--- src/rtl/bus_fifo_regs_pkg.sv ---
// Shared register map and STATUS bit positions for the FIFO-backed bus registers.
package bus_fifo_regs_pkg;

  localparam logic ADR_DATA   = 1'b0;
  localparam logic ADR_STATUS = 1'b1;

  localparam int STAT_TX_FULL = 0;
  localparam int STAT_RX_NE   = 1;
  localparam int STAT_ERR     = 2;

endpackage

--- src/rtl/bus_fifo_regs_if.sv ---
// Bundle of bus-slave strobes, fabric streams and FIFO fill levels for bus_fifo_regs.
// Stream handshake: a word moves when valid and ready are both high at a rising clk;
// ready never depends on valid, and data is only meaningful while valid is high.
interface bus_fifo_regs_if #(
  parameter int DATW       = 3,
  parameter int DEPTH_LOG2 = 3
);
  logic            do_write;
  logic            do_read;
  logic            rw_adr;
  logic [DATW-1:0] w_data;
  logic [DATW-1:0] read_data;

  logic [DATW-1:0] tx_data;
  logic            tx_valid;
  logic            tx_ready;
  logic [DATW-1:0] rx_data;
  logic            rx_valid;
  logic            rx_ready;

  logic [DEPTH_LOG2:0] tx_count;
  logic [DEPTH_LOG2:0] rx_count;

  modport master (
    output do_write, do_read, rw_adr, w_data, tx_ready, rx_data, rx_valid,
    input  read_data, tx_data, tx_valid, rx_ready, tx_count, rx_count
  );

  modport slave (
    input  do_write, do_read, rw_adr, w_data, tx_ready, rx_data, rx_valid,
    output read_data, tx_data, tx_valid, rx_ready, tx_count, rx_count
  );
endinterface

--- src/rtl/bus_fifo_regs_sync_fifo.sv ---
// Single-clock FIFO; a push into a full FIFO is accepted when a pop happens in the same cycle.
module bus_fifo_regs_sync_fifo #(
  parameter int W          = 3,
  parameter int DEPTH_LOG2 = 3
) (
  input  logic                clk,
  input  logic                rst,
  input  logic                push,
  input  logic                pop,
  input  logic [W-1:0]        din,
  output logic [W-1:0]        dout,
  output logic                full,
  output logic                empty,
  output logic [DEPTH_LOG2:0] count
);
  localparam int DEPTH = 1 << DEPTH_LOG2;

  logic [W-1:0]            mem [DEPTH];
  logic [DEPTH_LOG2-1:0]   wr_ptr;
  logic [DEPTH_LOG2-1:0]   rd_ptr;
  logic                    push_ok;
  logic                    pop_ok;

  assign full    = count[DEPTH_LOG2];
  assign empty   = (count == '0);
  assign pop_ok  = pop & ~empty;
  assign push_ok = push & (~full | pop_ok);
  assign dout    = empty ? '0 : mem[rd_ptr];

  // Storage needs no reset: emptiness is tracked entirely by count.
  always_ff @(posedge clk) begin
    if (push_ok) mem[wr_ptr] <= din;
  end

  always_ff @(posedge clk or posedge rst) begin
    if (rst) begin
      wr_ptr <= '0;
      rd_ptr <= '0;
      count  <= '0;
    end else begin
      if (push_ok) wr_ptr <= wr_ptr + 1'b1;
      if (pop_ok)  rd_ptr <= rd_ptr + 1'b1;
      case ({push_ok, pop_ok})
        2'b10:   count <= count + 1'b1;
        2'b01:   count <= count - 1'b1;
        default: count <= count;
      endcase
    end
  end
endmodule

--- src/rtl/bus_fifo_regs.sv ---
// DATA/STATUS register pair backed by a TX FIFO (MCU to fabric) and an RX FIFO (fabric to MCU).
module bus_fifo_regs
  import bus_fifo_regs_pkg::*;
#(
  parameter int DATW       = 3,
  parameter int DEPTH_LOG2 = 3
) (
  input logic             clk,
  input logic             rst,
  bus_fifo_regs_if.slave  bus
);
  logic            wr_data;
  logic            rd_data;
  logic            wr_stat;
  logic            tx_pop;
  logic            tx_full;
  logic            tx_empty;
  logic [DATW-1:0] tx_dout;
  logic            rx_push;
  logic            rx_full;
  logic            rx_empty;
  logic [DATW-1:0] rx_dout;
  logic            err;
  logic            err_set;
  logic            err_clr;
  logic [DATW-1:0] status;

  assign wr_data = bus.do_write & (bus.rw_adr == ADR_DATA);
  assign rd_data = bus.do_read  & (bus.rw_adr == ADR_DATA);
  assign wr_stat = bus.do_write & (bus.rw_adr == ADR_STATUS);

  assign tx_pop  = ~tx_empty & bus.tx_ready;
  assign rx_push = bus.rx_valid & ~rx_full;

  bus_fifo_regs_sync_fifo #(.W(DATW), .DEPTH_LOG2(DEPTH_LOG2)) u_tx_fifo (
    .clk   (clk),
    .rst   (rst),
    .push  (wr_data),
    .pop   (tx_pop),
    .din   (bus.w_data),
    .dout  (tx_dout),
    .full  (tx_full),
    .empty (tx_empty),
    .count (bus.tx_count)
  );

  bus_fifo_regs_sync_fifo #(.W(DATW), .DEPTH_LOG2(DEPTH_LOG2)) u_rx_fifo (
    .clk   (clk),
    .rst   (rst),
    .push  (rx_push),
    .pop   (rd_data),
    .din   (bus.rx_data),
    .dout  (rx_dout),
    .full  (rx_full),
    .empty (rx_empty),
    .count (bus.rx_count)
  );

  // Dropped TX write or DATA read from an empty RX FIFO; set beats clear.
  assign err_set = (wr_data & tx_full & ~tx_pop) | (rd_data & rx_empty);
  assign err_clr = wr_stat & bus.w_data[STAT_ERR];

  always_ff @(posedge clk or posedge rst) begin
    if (rst)          err <= 1'b0;
    else if (err_set) err <= 1'b1;
    else if (err_clr) err <= 1'b0;
  end

  always_comb begin
    status               = '0;
    status[STAT_TX_FULL] = tx_full;
    status[STAT_RX_NE]   = ~rx_empty;
    status[STAT_ERR]     = err;
  end

  assign bus.read_data = (bus.rw_adr == ADR_DATA) ? rx_dout : status;
  assign bus.tx_data   = tx_dout;
  assign bus.tx_valid  = ~tx_empty;
  assign bus.rx_ready  = ~rx_full;
endmodule

--- src/flat_wrapper.sv ---
// flat-port wrapper written by rule: the top's interface ports become plain ports
module bus_fifo_regs_flat import bus_fifo_regs_pkg::*;
#(
  parameter int DATW       = 3,
  parameter int DEPTH_LOG2 = 3
)
  (clk, rst, bus_do_write, bus_do_read, bus_rw_adr, bus_w_data, bus_tx_ready, bus_rx_data, bus_rx_valid, bus_read_data, bus_tx_data, bus_tx_valid, bus_rx_ready, bus_tx_count, bus_rx_count);
  bus_fifo_regs_if #(.DATW(DATW), .DEPTH_LOG2(DEPTH_LOG2)) bus_i ();
  input logic clk;
  input logic rst;
  input wire logic [$bits(bus_i.do_write)-1:0] bus_do_write;
  input wire logic [$bits(bus_i.do_read)-1:0] bus_do_read;
  input wire logic [$bits(bus_i.rw_adr)-1:0] bus_rw_adr;
  input wire logic [$bits(bus_i.w_data)-1:0] bus_w_data;
  input wire logic [$bits(bus_i.tx_ready)-1:0] bus_tx_ready;
  input wire logic [$bits(bus_i.rx_data)-1:0] bus_rx_data;
  input wire logic [$bits(bus_i.rx_valid)-1:0] bus_rx_valid;
  output wire logic [$bits(bus_i.read_data)-1:0] bus_read_data;
  output wire logic [$bits(bus_i.tx_data)-1:0] bus_tx_data;
  output wire logic [$bits(bus_i.tx_valid)-1:0] bus_tx_valid;
  output wire logic [$bits(bus_i.rx_ready)-1:0] bus_rx_ready;
  output wire logic [$bits(bus_i.tx_count)-1:0] bus_tx_count;
  output wire logic [$bits(bus_i.rx_count)-1:0] bus_rx_count;
  assign bus_i.do_write = bus_do_write;
  assign bus_i.do_read = bus_do_read;
  assign bus_i.rw_adr = bus_rw_adr;
  assign bus_i.w_data = bus_w_data;
  assign bus_i.tx_ready = bus_tx_ready;
  assign bus_i.rx_data = bus_rx_data;
  assign bus_i.rx_valid = bus_rx_valid;
  assign bus_read_data = bus_i.read_data;
  assign bus_tx_data = bus_i.tx_data;
  assign bus_tx_valid = bus_i.tx_valid;
  assign bus_rx_ready = bus_i.rx_ready;
  assign bus_tx_count = bus_i.tx_count;
  assign bus_rx_count = bus_i.rx_count;
  bus_fifo_regs #(.DATW(DATW), .DEPTH_LOG2(DEPTH_LOG2)) u_core (.clk(clk), .rst(rst), .bus(bus_i));
endmodule
--- config.mk ---
export PLATFORM = asap7
export DESIGN_NAME = bus_fifo_regs_flat
export DESIGN_NICKNAME = d
export VERILOG_FILES = /design/src/rtl/bus_fifo_regs_pkg.sv /design/src/rtl/bus_fifo_regs_if.sv /design/src/rtl/bus_fifo_regs_sync_fifo.sv /design/src/rtl/bus_fifo_regs.sv /design/src/flat_wrapper.sv
export SDC_FILE = /design/constraint.sdc
export NUM_CORES = 1
export LEC_CHECK = 0
export BUFFER_PORTS_ARGS = -buffer_cell BUFx2_ASAP7_75t_R
export CAP_MARGIN = 20
export CORE_MARGIN = 1.2
export CORE_UTILIZATION = 54
export CORNER = TC
export CTS_CLUSTER_SIZE = 8
export DETAILED_ROUTE_END_ITERATION = 7
export PLACE_DENSITY = 0.76
export SYNTH_ARGS = -nofsm -noshare
export SYNTH_HDL_FRONTEND = slang
export SYNTH_SLANG_ARGS = --single-unit
--- constraint.sdc ---
# times in ps, capacitances in fF
create_clock -name clk -period 280 [get_ports clk]
set_input_delay 14 -clock clk [delete_from_list [all_inputs] [get_ports clk]]
set_output_delay 14 -clock clk [all_outputs]
set_load 0.5 [all_outputs]
-- After elaboration in Yosys (flattened, before gate mapping)
Memories as Yosys holds them, arrays and structs flattened.
Index checks and enable logic that the tools add are counted.
- add/subtract/negate cells: 8
- equal/unequal tests: 4
- muxes and demuxes: 11
- bitwise gates (word level): 22
- reductions and logical operators: 5
- operator list (cell ; number):
    4-bit case mux with 2 select lines ; 2
    1-bit bitwise AND ; 13
    3-bit by 1-bit adder with 3-bit output (second input constant) ; 4
    3-bit two-way mux ; 3
    4-bit by 1-bit adder with 4-bit output (second input constant) ; 2
    4-bit zero test ; 2
    4-bit by 1-bit subtractor with 4-bit output (second input constant) ; 2
    1-bit two-way mux ; 6
    1-bit NOT ; 6
    2-bit nonzero test ; 3
    2-bit by 1-bit == test with 1-bit output (second input constant) ; 2
    2-bit == test (second input constant) ; 2
    1-bit bitwise OR ; 3
- register bits: 21
- RAM bits: 48
- input port bits: 13
- output and inout port bits: 16
- word-level logic and storage cells: 59
- memories: 2
- memory list (memory ; words ; bits a word ; rd ports ; clocked after memory_dff ; wr ports ; RTL line ; source):
    u_core.u_rx_fifo.mem ; 8 ; 3 ; 1 ; 0 ; 1 ; bus_fifo_regs_sync_fifo.sv:18 ; logic [W-1:0] mem [DEPTH];
    u_core.u_tx_fifo.mem ; 8 ; 3 ; 1 ; 0 ; 1 ; bus_fifo_regs_sync_fifo.sv:18 ;

-- Depth between registers and ports, before layout
Gate-level depths: netlist of run 1.
- word-level depth: 8
- depth in mapped cells: 8
- gate-level depth less buffers: 7

-- Cells and area by module
From an unflattened synthesis of run 1, not the netlist that was laid out.
- cells, all modules: 407
- area total of the unflattened synthesis: 54.033 µm²
- by module, submodules not included (module ; instances ; cells each ; area each (µm²)):
    bus_fifo_regs_sync_fifo ; 2 ; 192 ; 25.952
    bus_fifo_regs ; 1 ; 23 ; 2.129

-- Worst setup path after synthesis of run 1
No wires, ideal clock.
- path type: flip-flop to flip-flop
- from: reg u_core.u_rx_fifo.count[3]
- to: reg u_core.u_rx_fifo.count[2]
- setup time: 28.1 ps
- arrival time: 285.1 ps
- data required time: 251.9 ps
- setup slack: -33.2 ps
- stages on the path, launching flop included: 9
- path buffers: 1
- period minus slack after synthesis: 313.2 ps
- path through: DFFASRHQNx1 BUFx6f AND4x2 NOR3x2 AND2x2 FAx1 AND3x1 AO21x1 XNOR2x1
- cells in the longest elaborated chain, start to end: 7
- elaborated cells on any way between the ends: 11
- classes of those cells: 2 x eq/ne; 1 x mux; 6 x bitwise; 2 x reduce/logical
- ends and longest elaborated chain (item ; RTL line ; source):
    start: declaration ; bus_fifo_regs_sync_fifo.sv:14 ; output logic [DEPTH_LOG2:0] count
    start signal: assignment ; bus_fifo_regs_sync_fifo.sv:44 ; 2'b10: count <= count + 1'b1;
    start signal: assignment ; bus_fifo_regs_sync_fifo.sv:45 ; 2'b01: count <= count - 1'b1;
    start signal: assignment ; bus_fifo_regs_sync_fifo.sv:46 ; default: count <= count;
    4-bit zero test ; bus_fifo_regs_sync_fifo.sv:25 ; assign empty = (count == '0);
    1-bit NOT ; bus_fifo_regs_sync_fifo.sv:26 ; assign pop_ok = pop & ~empty;
    1-bit bitwise AND ; bus_fifo_regs_sync_fifo.sv:26 ;
    1-bit bitwise OR ; bus_fifo_regs_sync_fifo.sv:27 ; assign push_ok = push & (~full | pop_ok);
    1-bit bitwise AND ; bus_fifo_regs_sync_fifo.sv:27 ;
    2-bit by 1-bit == test with 1-bit output or 2-bit == test (tied branches) ; bus_fifo_regs_sync_fifo.sv:43 ; case ({push_ok, pop_ok})
    4-bit case mux with 2 select lines or 2-bit nonzero test (tied branches) ; - ;
Several ways; a longest one is shown, not always the timed one.
A chain may end at the register's enable or synchronous reset.

-- Final worst setup path of run 1
- from: reg u_core.u_rx_fifo.rd_ptr[0]
- to: out bus_read_data[1]
- cells in the longest elaborated chain, start to end: 3
- ends and longest elaborated chain (item ; RTL line ; source):
    start: declaration ; bus_fifo_regs_sync_fifo.sv:20 ; logic [DEPTH_LOG2-1:0] rd_ptr;
    start signal: assignment ; bus_fifo_regs_sync_fifo.sv:42 ; if (pop_ok) rd_ptr <= rd_ptr + 1'b1;
    memory read 8 x 3 bit ; - ;
    3-bit two-way mux ; bus_fifo_regs_sync_fifo.sv:28 ; assign dout = empty ? '0 : mem[rd_ptr];
    3-bit two-way mux ; bus_fifo_regs.sv:76 ; assign bus.read_data = (bus.rw_adr == ADR_DATA) ? rx_dout : status;
    end: declaration ; flat_wrapper.sv:18 ; output wire logic [$bits(bus_i.read_data)-1:0] bus_read_data;
Every way passes these cells.

==> results of run 1 <==
## through the flow
stage	area (sq um)	util	std cells	power, mW
final	60.2	0.659	538	1.50
after CTS	60.2	0.659	538	1.50
after floorplan	52.2	-	404	1.12
after global placement	56.2	0.615	500	1.23
after global routing	60.2	0.659	538	1.55
after detailed placement	56.2	0.615	500	1.24
## layout make-up
type | count | area [sq um]
inverter | 42 | 1.88
timing repair buffer | 67 | 5.38
tap | 70 | 2.04
sequential | 69 | 22.0
clock buffer | 14 | 2.01
multi-input combinational | 253 | 25.8
clock inverter | 2 | 0.175
fill | 522 | 31.2
tie | 21 | 0.919
## what timing repair did
action | 4_1_cts | 5_1_grt
hold buffers | 20 | 0
endpoints found under the setup margin | 6 | 8
pin swaps | 0 | 2
hold endpoints to repair | 73 | 0
gates resized for setup | 5 | 1
setup buffers | 2 | 0
## cells by family after synthesis
group / count (synthesis) / synth area share
other: 1 / 0.000854
DFF: 69 / 0.429
xor gates and xnor gates: 12 / 0.0384
buffers and inverters: 61 / 0.0680
AOI/OAI and AO/OA: 102 / 0.203
adders and majority gates: 2 / 0.00797
and+or+nand+nor: 137 / 0.253
## flip-flops by register name, summed over array words and instances, names as in the netlist
signal                   count
u_core.u_tx_fifo.wr_ptr      3
u_core.u_rx_fifo.count       4
u_core.u_rx_fifo.wr_ptr      3
u_core.u_rx_fifo.rd_ptr      3
u_core.u_tx_fifo.count       4
u_core.u_tx_fifo.mem        24
u_core.u_rx_fifo.mem        24
u_core.u_tx_fifo.rd_ptr      3
u_core.err                   1
## metal layers
metal / vias up / global-route usage
M7: - / 0
M6: 0 / 0
M5: 0 / 0.0254
M4: 26 / 0.0211
M3: 155 / 0.167
M2: 1923 / 0.175
M1: 1414 / -
## synth_stat cells, types with 2 or more instances
master,number
OA22x2,2
AND5x1,3
OA21x2,31
OAI21x1,3
BUFx3,5
BUFx2,12
OR2x2,2
DFFASRHQNx1,21
AND3x1,9
DFFHQNx1,48
AO32x1,4
INVx1,40
XNOR2x1,3
XNOR2x2,7
NOR2x1,27
OR5x1,4
AOI21x1,4
OR3x2,3
FAx1,2
OR3x1,12
AND2x2,14
OR4x1,2
OA211x2,18
XOR2x2,2
NOR2x2,2
NAND2x1,50
AO21x1,38
AND4x1,3
BUFx6f,2
## placed cells by master, fill, tap and decap left out, types with 2 or more instances in the layout
cell type	instances
FAx1	2
BUFx24	2
NOR2x1	27
AOI21x1	4
AO21x1	38
AND5x1	3
OA21x2	31
INVx3	2
XNOR2x2	7
NAND2x1	50
BUFx10	3
AND4x1	3
OR5x1	4
OA22x2	2
AND2x2	13
DFFHQNx1	48
BUFx3	20
TIEHIx1	21
DFFASRHQNx1	21
AND3x1	8
BUFx2	55
AO32x1	4
NOR2x2	2
OR4x1	2
XOR2x2	2
OAI21x1	3
OR2x2	2
OA211x2	18
INVx1	40
XNOR2x1	3
OR3x2	3
OR3x1	12
## report_power, final
part / total [mW] / internal [mW] / switching [mW]
sequential: 0.585 / 0.487 / 0.0979
combinational: 0.666 / 0.380 / 0.285
clock: 0.251 / 0.140 / 0.111
total: 1.50 / 1.01 / 0.494
## worst max-delay path: stages (launching register included)
cell and delay [ps]:
DFFASRHQNx1 80, BUFx3 30, AND2x2 19, AO21x1 21, OA22x2 25, OA211x2 35, NOR2x1 12, BUFx3 18
## how the worst max path moves through the flow
stage                          startpoint                   endpoint  slack (ps)  depth (start not counted)
2_1_floorplan   u_core.u_rx_fifo.count[3]  u_core.u_rx_fifo.count[2]         -26                          8
3_3_place_gp    u_core.u_tx_fifo.count[2]  u_core.u_tx_fifo.count[1]          14                          7
3_5_place_dp    u_core.u_tx_fifo.count[0]  u_core.u_tx_fifo.count[1]          10                          7
4_1_cts        u_core.u_rx_fifo.rd_ptr[0]           bus_read_data[1]         -42                          7
5_1_grt        u_core.u_rx_fifo.rd_ptr[0]           bus_read_data[1]         -52                          7
6_report       u_core.u_rx_fifo.rd_ptr[0]           bus_read_data[1]         -41                          7
==> out/metrics.yaml, run 1 <==
setup_path:
  rr_endpoint: "u_core.u_tx_fifo.count[1]"
  required_ps: 266
  critical_path_class: "reg -> out"
  cp-end-kind: "primary output"
  r2r_slack_ps: 7
  path_max_fanout: 3
  cp-start-kind: "flip-flop"
  r2r-start: "u_core.u_tx_fifo.count[0]"
  ff2ff_path_depth: 7
  crit_arrival_ps: 307
global_route:
  grt_usage: 0.0800
  overflow: 0
  grt_max_degree: 28
  grt_pass1_vias: 3291
  grt_pass1_wl_microns: 1550
die:
  ios: 29
  core_sq_um: 91.3
  rows: 35
  die_w_microns: 12.1
  initial_core_util: 0.561
  die_h_microns: 12.1
  dieArea_sq_um: 147
placed_design:
  pre_cts_ws_ps: 9.50
  gp_congestion: 0.556
  dp_hpwl_microns: 673
  io_buffers: 28
clock_network:
  root_buffer: "BUFx2"
  cts_tree: "built"
  htreeDepth: 3
  numCtsBuffers: 9
  clock_sinks: 69
  clk_path_buf_depth: 2
  clock_latency_ps: 65
  clkTransAtPathRegs_ps: 38
yosys:
  syn_avg_cell_area_sq_um: 0.133
  yosysTopAreaCell: "DFFHQNx1"
  ys_seq_elements: 69
  syn-cell-area_sq_um: 51.2
  ys_warn_count: 1
  synth-main-ff-cell: "DFFHQNx1"
  synth_area_leaders: "DFFHQNx1 (27%), DFFASRHQNx1 (16%), NAND2x1 (8.5%)"
  synth_cells: 384
  yosysSeqAreaShare: 0.429
  synthArstFlopShare: 0.304
  synth_top_area_frac: 0.273
  synth_cell_types: 40
pwr:
  peakVddDrop_v: 0.00835
  p_leak_nw: 47.4
  power_density_nw_per_um2: 24900
detailed_routing:
  drt_iter0_drc: 54
  drt_wl_total_microns: 929
  dr.pass1.iters: 2
  antenna_left: 0
  wl_per_cell_microns: 1.73
  wl_m3_microns: 488
  wl_m2_microns: 346
  vias_per_cell: 6.54
  maxUsedRoutingLayer: "M5"
  vias: 3518
  drc: 0
  m4_length_microns: 66
layout:
  fin_nets: 478
  n_antenna_cell: 0
  drive_gt1_frac: 0.372
  area_growth_pct: 17.5
worst_hold_path:
  hold_depth: 4
  min_to: "u_core.err"
  hold_path.class: "in -> reg"
  hp-start: "bus_rw_adr"
timing:
  final.setup.tns_ps: -154
  finalSetupViolCount: 6
  maxSlewViolCount: 0
  tightestPinTransition_ps: 180
  finalHoldViolCount: 0
  layout_setup_ws_ps: -41.2
  clock_skew_ps: 6.55
  finalCritPeriodShare: 1.15
  rsz0062_at_grt: "yes"
  relSlewSlack: 0.438
  timing.fmax_ghz: 3.11
  fin_crit_ps: 321
  holdWs_ps: 3.44
flow_run:
  cap_viol_max_count: 0
outcome:
  status: "finished, violations left"
  violations: "negative setup slack"
Note: power is estimated with default switching activity, not from simulation.
==> run 2, diff against run 1 <==
--- a/config.mk
+++ b/config.mk
@@ -12,7 +12,7 @@
 export CORNER = TC
 export CTS_CLUSTER_SIZE = 8
 export DETAILED_ROUTE_END_ITERATION = 7
-export PLACE_DENSITY = 0.76
+export PLACE_DENSITY = 0.77
 export SYNTH_ARGS = -nofsm -noshare
 export SYNTH_HDL_FRONTEND = slang
 export SYNTH_SLANG_ARGS = --single-unit
==> run 2 against run 1 <==
  * The flow still finishes with violations (negative setup slack)
  * Final cell count grew 0.74%
  * Sequential share of layout area grew 0.27 points
  * First-iteration DRC count grew 48%
  * Maximum frequency grew 3.7%
  * Global-route usage shrank 0.42 points
  * Wire length shrank 4.6%
  * Count of clock-buffer cells in the layout shrank 2
  * Via count is essentially flat
  * Sequential cell count is the same
  * Sequential power is essentially flat
  * Final area shrank 0.73%
  * Highest routed layer unchanged
==> out/metrics.yaml, run 2 (same netlist as run 1, synthesis figures left out) <==
clock_network:
  clkTransAtPathRegs_ps: 34
  cts_tree: "built"
  numCtsBuffers: 9
  htreeDepth: 3
  root_buffer: "BUFx2"
  clock_sinks: 69
  clock_latency_ps: 62
  clk_path_buf_depth: 2
timing:
  fin_crit_ps: 310
  finalSetupViolCount: 6
  relSlewSlack: 0.459
  timing.fmax_ghz: 3.23
  maxSlewViolCount: 0
  tightestPinTransition_ps: 173
  finalHoldViolCount: 0
  rsz0062_at_grt: "yes"
  clock_skew_ps: 5.49
  layout_setup_ws_ps: -29.7
  finalCritPeriodShare: 1.11
placed_design:
  gp_congestion: 0.508
  pre_cts_ws_ps: 4.30
  io_buffers: 28
  dp.cells: 501
  dp_hpwl_microns: 653
setup_path:
  crit_arrival_ps: 296
  path_max_fanout: 17
  critical_path_class: "reg -> out"
  cp-end-kind: "primary output"
  required_ps: 266
  cp-start-kind: "flip-flop"
global_route:
  overflow: 0
  grt_usage: 0.0758
  grt_pass1_vias: 3291
  grt_pass1_wl_microns: 1490
  grt_max_degree: 28
detailed_routing:
  drt_iter0_drc: 80
  wl_per_cell_microns: 1.63
  drc: 0
  antenna_left: 0
  dr.pass1.iters: 3
  drt_wl_total_microns: 886
  vias: 3516
  vias_per_cell: 6.49
die:
  dieArea_sq_um: 147
  ios: 29
  die_w_microns: 12.1
  initial_core_util: 0.561
  die_h_microns: 12.1
  rows: 35
  core_sq_um: 91.3
pwr:
  power_density_nw_per_um2: 23800
  p_leak_nw: 46.4
  peakVddDrop_v: 0.00832
  p_total_mw: 1.42
worst_hold_path:
  hold_path.class: "in -> async"
layout:
  instances_no_fill: 542
  mostFrequentLayoutCells: "BUFx2 (61), NAND2x1 (50), DFFHQNx1 (48)"
  mostFrequentLayoutCell: "BUFx2"
  fin_nets: 483
  n_antenna_cell: 0
  drive_gt1_frac: 0.377
  top_regs: "u_core.u_rx_fifo.mem: 24 flops, u_core.u_tx_fifo.mem: 24 flops"
  area_growth_pct: 16.6
  fill_cells: 504
outcome:
  violations: "negative setup slack"
  status: "finished, violations left"
flow_run:
  cap_viol_max_count: 0
==> run 2: where the power goes <==
group | switching, mW | total (mW) | internal, mW
registers | 0.0952 | 0.583 | 0.487
logic | 0.283 | 0.667 | 0.384
clock network | 0.102 | 0.172 | 0.0705
total | 0.480 | 1.42 | 0.942
==> run 2: worst max-delay path, stage by stage, from the launching register on <==
cell         delay (ps)
DFFASRHQNx1          65
BUFx6f               29
AND2x2               24
AO21x1               21
OA22x2               25
OA211x2              36
NOR2x1               11
BUFx2                18
==> run 2: what timing repair did <==
action,4_1_cts,5_1_grt
setup endpoints to repair,6,7
hold buffers,22,1
hold endpoints to repair,73,7
pin swaps,0,0
setup buffers,0,3
gates resized for setup,2,0
==> run 2: final timing paths <==
path	startpoint	end	slack [ps]	cells past startpoint
worst min-delay path	rst	u_core.u_rx_fifo.wr_ptr[1]	6	3
worst max-delay path	u_core.u_rx_fifo.rd_ptr[0]	bus_read_data[1]	-30	7
min in group clk	bus_rw_adr	u_core.err	7	4
worst max register to register	u_core.u_tx_fifo.count[1]	u_core.u_tx_fifo.count[1]	5	7
max in group asynchronous	rst	u_core.u_tx_fifo.wr_ptr[1]	239	3
worst min register to register	u_core.u_rx_fifo.mem[6][1]	u_core.u_rx_fifo.mem[6][1]	64	2
==> run 2: final cells by class <==
class	count	area, sq um	area share
Timing Repair Buffer	72	5.73	0.0959
Inverter	42	1.90	0.0317
Sequential cell	69	22.0	0.367
Clock buffer	12	1.14	0.0190
Clock inverter	3	0.248	0.00415
Multi-Input combinational cell	253	25.8	0.432
Tie cell	21	0.919	0.0154
Tap cell	70	2.04	0.0342
==> run 2: through the flow <==
stage / area, sq um / utilization / hold slack, ps / TNS, ps
final: 59.7 / 0.654 / 5.63 / -101
after global routing: 59.7 / 0.654 / 1.90 / -186
after CTS: 59.4 / 0.650 / 0.273 / -105
after detailed placement: 56.4 / 0.617 / 44.5 / 0
after global placement: 56.4 / 0.617 / 44.4 / 0
after floorplan: 52.2 / - / 22.2 / -31.3
==> run 2: layer usage <==
metal  GRT usage  vias up  routed length [microns]
M4        0.0177       29                       50
M7             0        -                        0
M5        0.0267        0                       32
M1             -     1423                        -
M3         0.158      152                      458
M6             0        0                        0
M2         0.166     1912                      345
==> run 3, diff against run 2 <==
--- a/config.mk
+++ b/config.mk
@@ -8,11 +8,10 @@
 export BUFFER_PORTS_ARGS = -buffer_cell BUFx2_ASAP7_75t_R
 export CAP_MARGIN = 20
 export CORE_MARGIN = 1.2
-export CORE_UTILIZATION = 54
+export CORE_UTILIZATION = 35
 export CORNER = TC
 export CTS_CLUSTER_SIZE = 8
 export DETAILED_ROUTE_END_ITERATION = 7
-export PLACE_DENSITY = 0.77
 export SYNTH_ARGS = -nofsm -noshare
 export SYNTH_HDL_FRONTEND = slang
 export SYNTH_SLANG_ARGS = --single-unit
==> run 3 against run 2 <==
  * The flow still finishes with violations (negative setup slack)
  * Non-clock buffer count is 7 lower
  * Critical endpoint unchanged
  * Hold slack worse by 2.2 ps
  * Register-to-register slack better by 4 ps
  * Via count is 1.1% lower
  * Critical path depth stayed put
  * Clock power is 16% higher
  * Final cell count is 2.2% higher
  * Clock skew is 1.2 ps lower
  * Count of clock-buffer cells in the layout is 3 higher
  * Wire length is 7.3% higher
==> out/metrics.yaml, run 3 (same netlist as run 1, synthesis figures left out) <==
detailed_routing:
  wl_m3_microns: 482
  wl_per_cell_microns: 1.72
  drc: 0
  drt_wl_total_microns: 951
  drt_iter0_drc: 81
  wl_m2_microns: 377
  vias: 3476
  vias_per_cell: 6.27
  maxUsedRoutingLayer: "M5"
  dr.pass1.iters: 2
  m4_length_microns: 67
  antenna_left: 0
global_route:
  overflow: 0
  grt_usage: 0.0584
  grt_pass1_vias: 3295
  grt_pass1_wl_microns: 1570
  grt_max_degree: 28
layout:
  mostFrequentLayoutCell: "NAND2x1"
  multi_input_area_sq_um: 25.9
  utilization: 0.420
  n_antenna_cell: 0
  regArea_sq_um: 22.0
  mostFrequentLayoutCells: "NAND2x1 (49), DFFHQNx1 (48), BUFx2 (47)"
  area_growth_pct: 17.4
  fill_cells: 734
  fin_nets: 476
  design_area_sq_um: 60.1
  drive_gt1_frac: 0.369
  top_regs: "u_core.u_rx_fifo.mem: 24 flops, u_core.u_tx_fifo.mem: 24 flops"
clock_network:
  root_buffer: "BUFx4"
  cts_tree: "built"
  htreeDepth: 3
  clock_sinks: 69
  clock_latency_ps: 63
  clkTransAtPathRegs_ps: 22
  numCtsBuffers: 9
  clk_path_buf_depth: 2
die:
  die_w_microns: 14.5
  initial_core_util: 0.358
  dieArea_sq_um: 210
  core_sq_um: 143
  rows: 44
  die_h_microns: 14.5
  ios: 29
placed_design:
  place_area_sq_um: 56.8
  gp_congestion: 0.518
  io_buffers: 28
  dp_hpwl_microns: 690
flow_run:
  cap_viol_max_count: 0
timing:
  rsz0062_at_grt: "yes"
  maxSlewViolCount: 0
  fin_crit_ps: 307
  relSlewSlack: 0.428
  final.setup.tns_ps: -110
  timing.fmax_ghz: 3.26
  finalHoldViolCount: 0
  finalSetupViolCount: 6
  layout_setup_ws_ps: -26.7
  finalCritPeriodShare: 1.10
  clock_skew_ps: 4.26
  tightestPinTransition_ps: 183
setup_path:
  path_max_fanout: 15
  crit_arrival_ps: 293
  cp-start-kind: "flip-flop"
  required_ps: 266
  critical_path_class: "reg -> out"
  cp-end-kind: "primary output"
pwr:
  p_leak_nw: 46.4
  peakVddDrop_v: 0.00419
  power_density_nw_per_um2: 24200
outcome:
  status: "finished, violations left"
  violations: "negative setup slack"
worst_hold_path:
  hold_path.class: "in -> reg"
==> run 3: final cells by class <==
type                            instances  share of cell area
Inverter                               42              0.0315
Clock buffer                           15              0.0269
Clock inverter                          1            0.000727
Sequential cell                        69               0.365
Tie cell                               21              0.0153
Tap cell                               88              0.0427
Multi-Input combinational cell        253               0.431
Timing Repair Buffer                   65              0.0865
==> run 3: per-layer routing <==
metal / GRT usage / up-vias
M2: 0.126 / 1910
M4: 0.0224 / 23
M7: 0 / -
M1: - / 1412
M6: 0 / 0
M3: 0.117 / 131
M5: 0.0188 / 0
==> run 3: worst paths after layout <==
check | from | to | slack [ps] | cells after the start
min reg2reg | u_core.u_rx_fifo.mem[6][1] | u_core.u_rx_fifo.mem[6][1] | 65 | 2
max in group asynchronous | rst | u_core.u_tx_fifo.wr_ptr[1] | 237 | 3
max | u_core.u_rx_fifo.rd_ptr[0] | bus_read_data[1] | -27 | 7
min | bus_w_data[0] | u_core.u_tx_fifo.mem[7][0] | 3 | 3
min in group asynchronous | rst | u_core.u_tx_fifo.wr_ptr[2] | 10 | 3
max reg2reg | u_core.u_tx_fifo.count[1] | u_core.u_tx_fifo.count[1] | 9 | 7
==> run 3: metrics by stage <==
| step | setup WS [ps] | hold WS [ps] | total power [mW] | instances |
|---|---|---|---|---|
| 2_1_floorplan | -26.1 | 22.2 | 1.12 | 404 |
| 3_3_place_gp | 13.6 | 44.8 | 1.24 | 518 |
| 3_5_place_dp | 9.12 | 45.2 | 1.25 | 518 |
| 4_1_cts | -28.8 | 0.718 | 1.46 | 550 |
| 5_1_grt | -42.0 | 0.595 | 1.51 | 554 |
| 6_report | -26.7 | 3.38 | 1.45 | 554 |
==> run 3: timing repair <==
action	in CTS	in global routing
endpoints found under the setup margin	6	7
resized for setup	5	0
hold buffers	14	4
cloned	0	0
pin swaps	0	0
endpoints found under the hold margin	72	16
setup buffers	2	0
==> run 3: worst max-delay path, stage by stage, from the launching register on <==
cell and delay (ps):
DFFASRHQNx1 62, BUFx6f 28, AND2x4 23, AO21x1 22, OA22x2 26, OA211x2 36, NOR2x1 12, BUFx2 19
==> run 3: power breakdown <==
part | switching [mW] | internal, mW | leakage, nW | total [mW]
sequential | 0.0962 | 0.489 | 14.5 | 0.585
combinational | 0.288 | 0.382 | 30.0 | 0.670
clock | 0.0991 | 0.0995 | 1.95 | 0.199
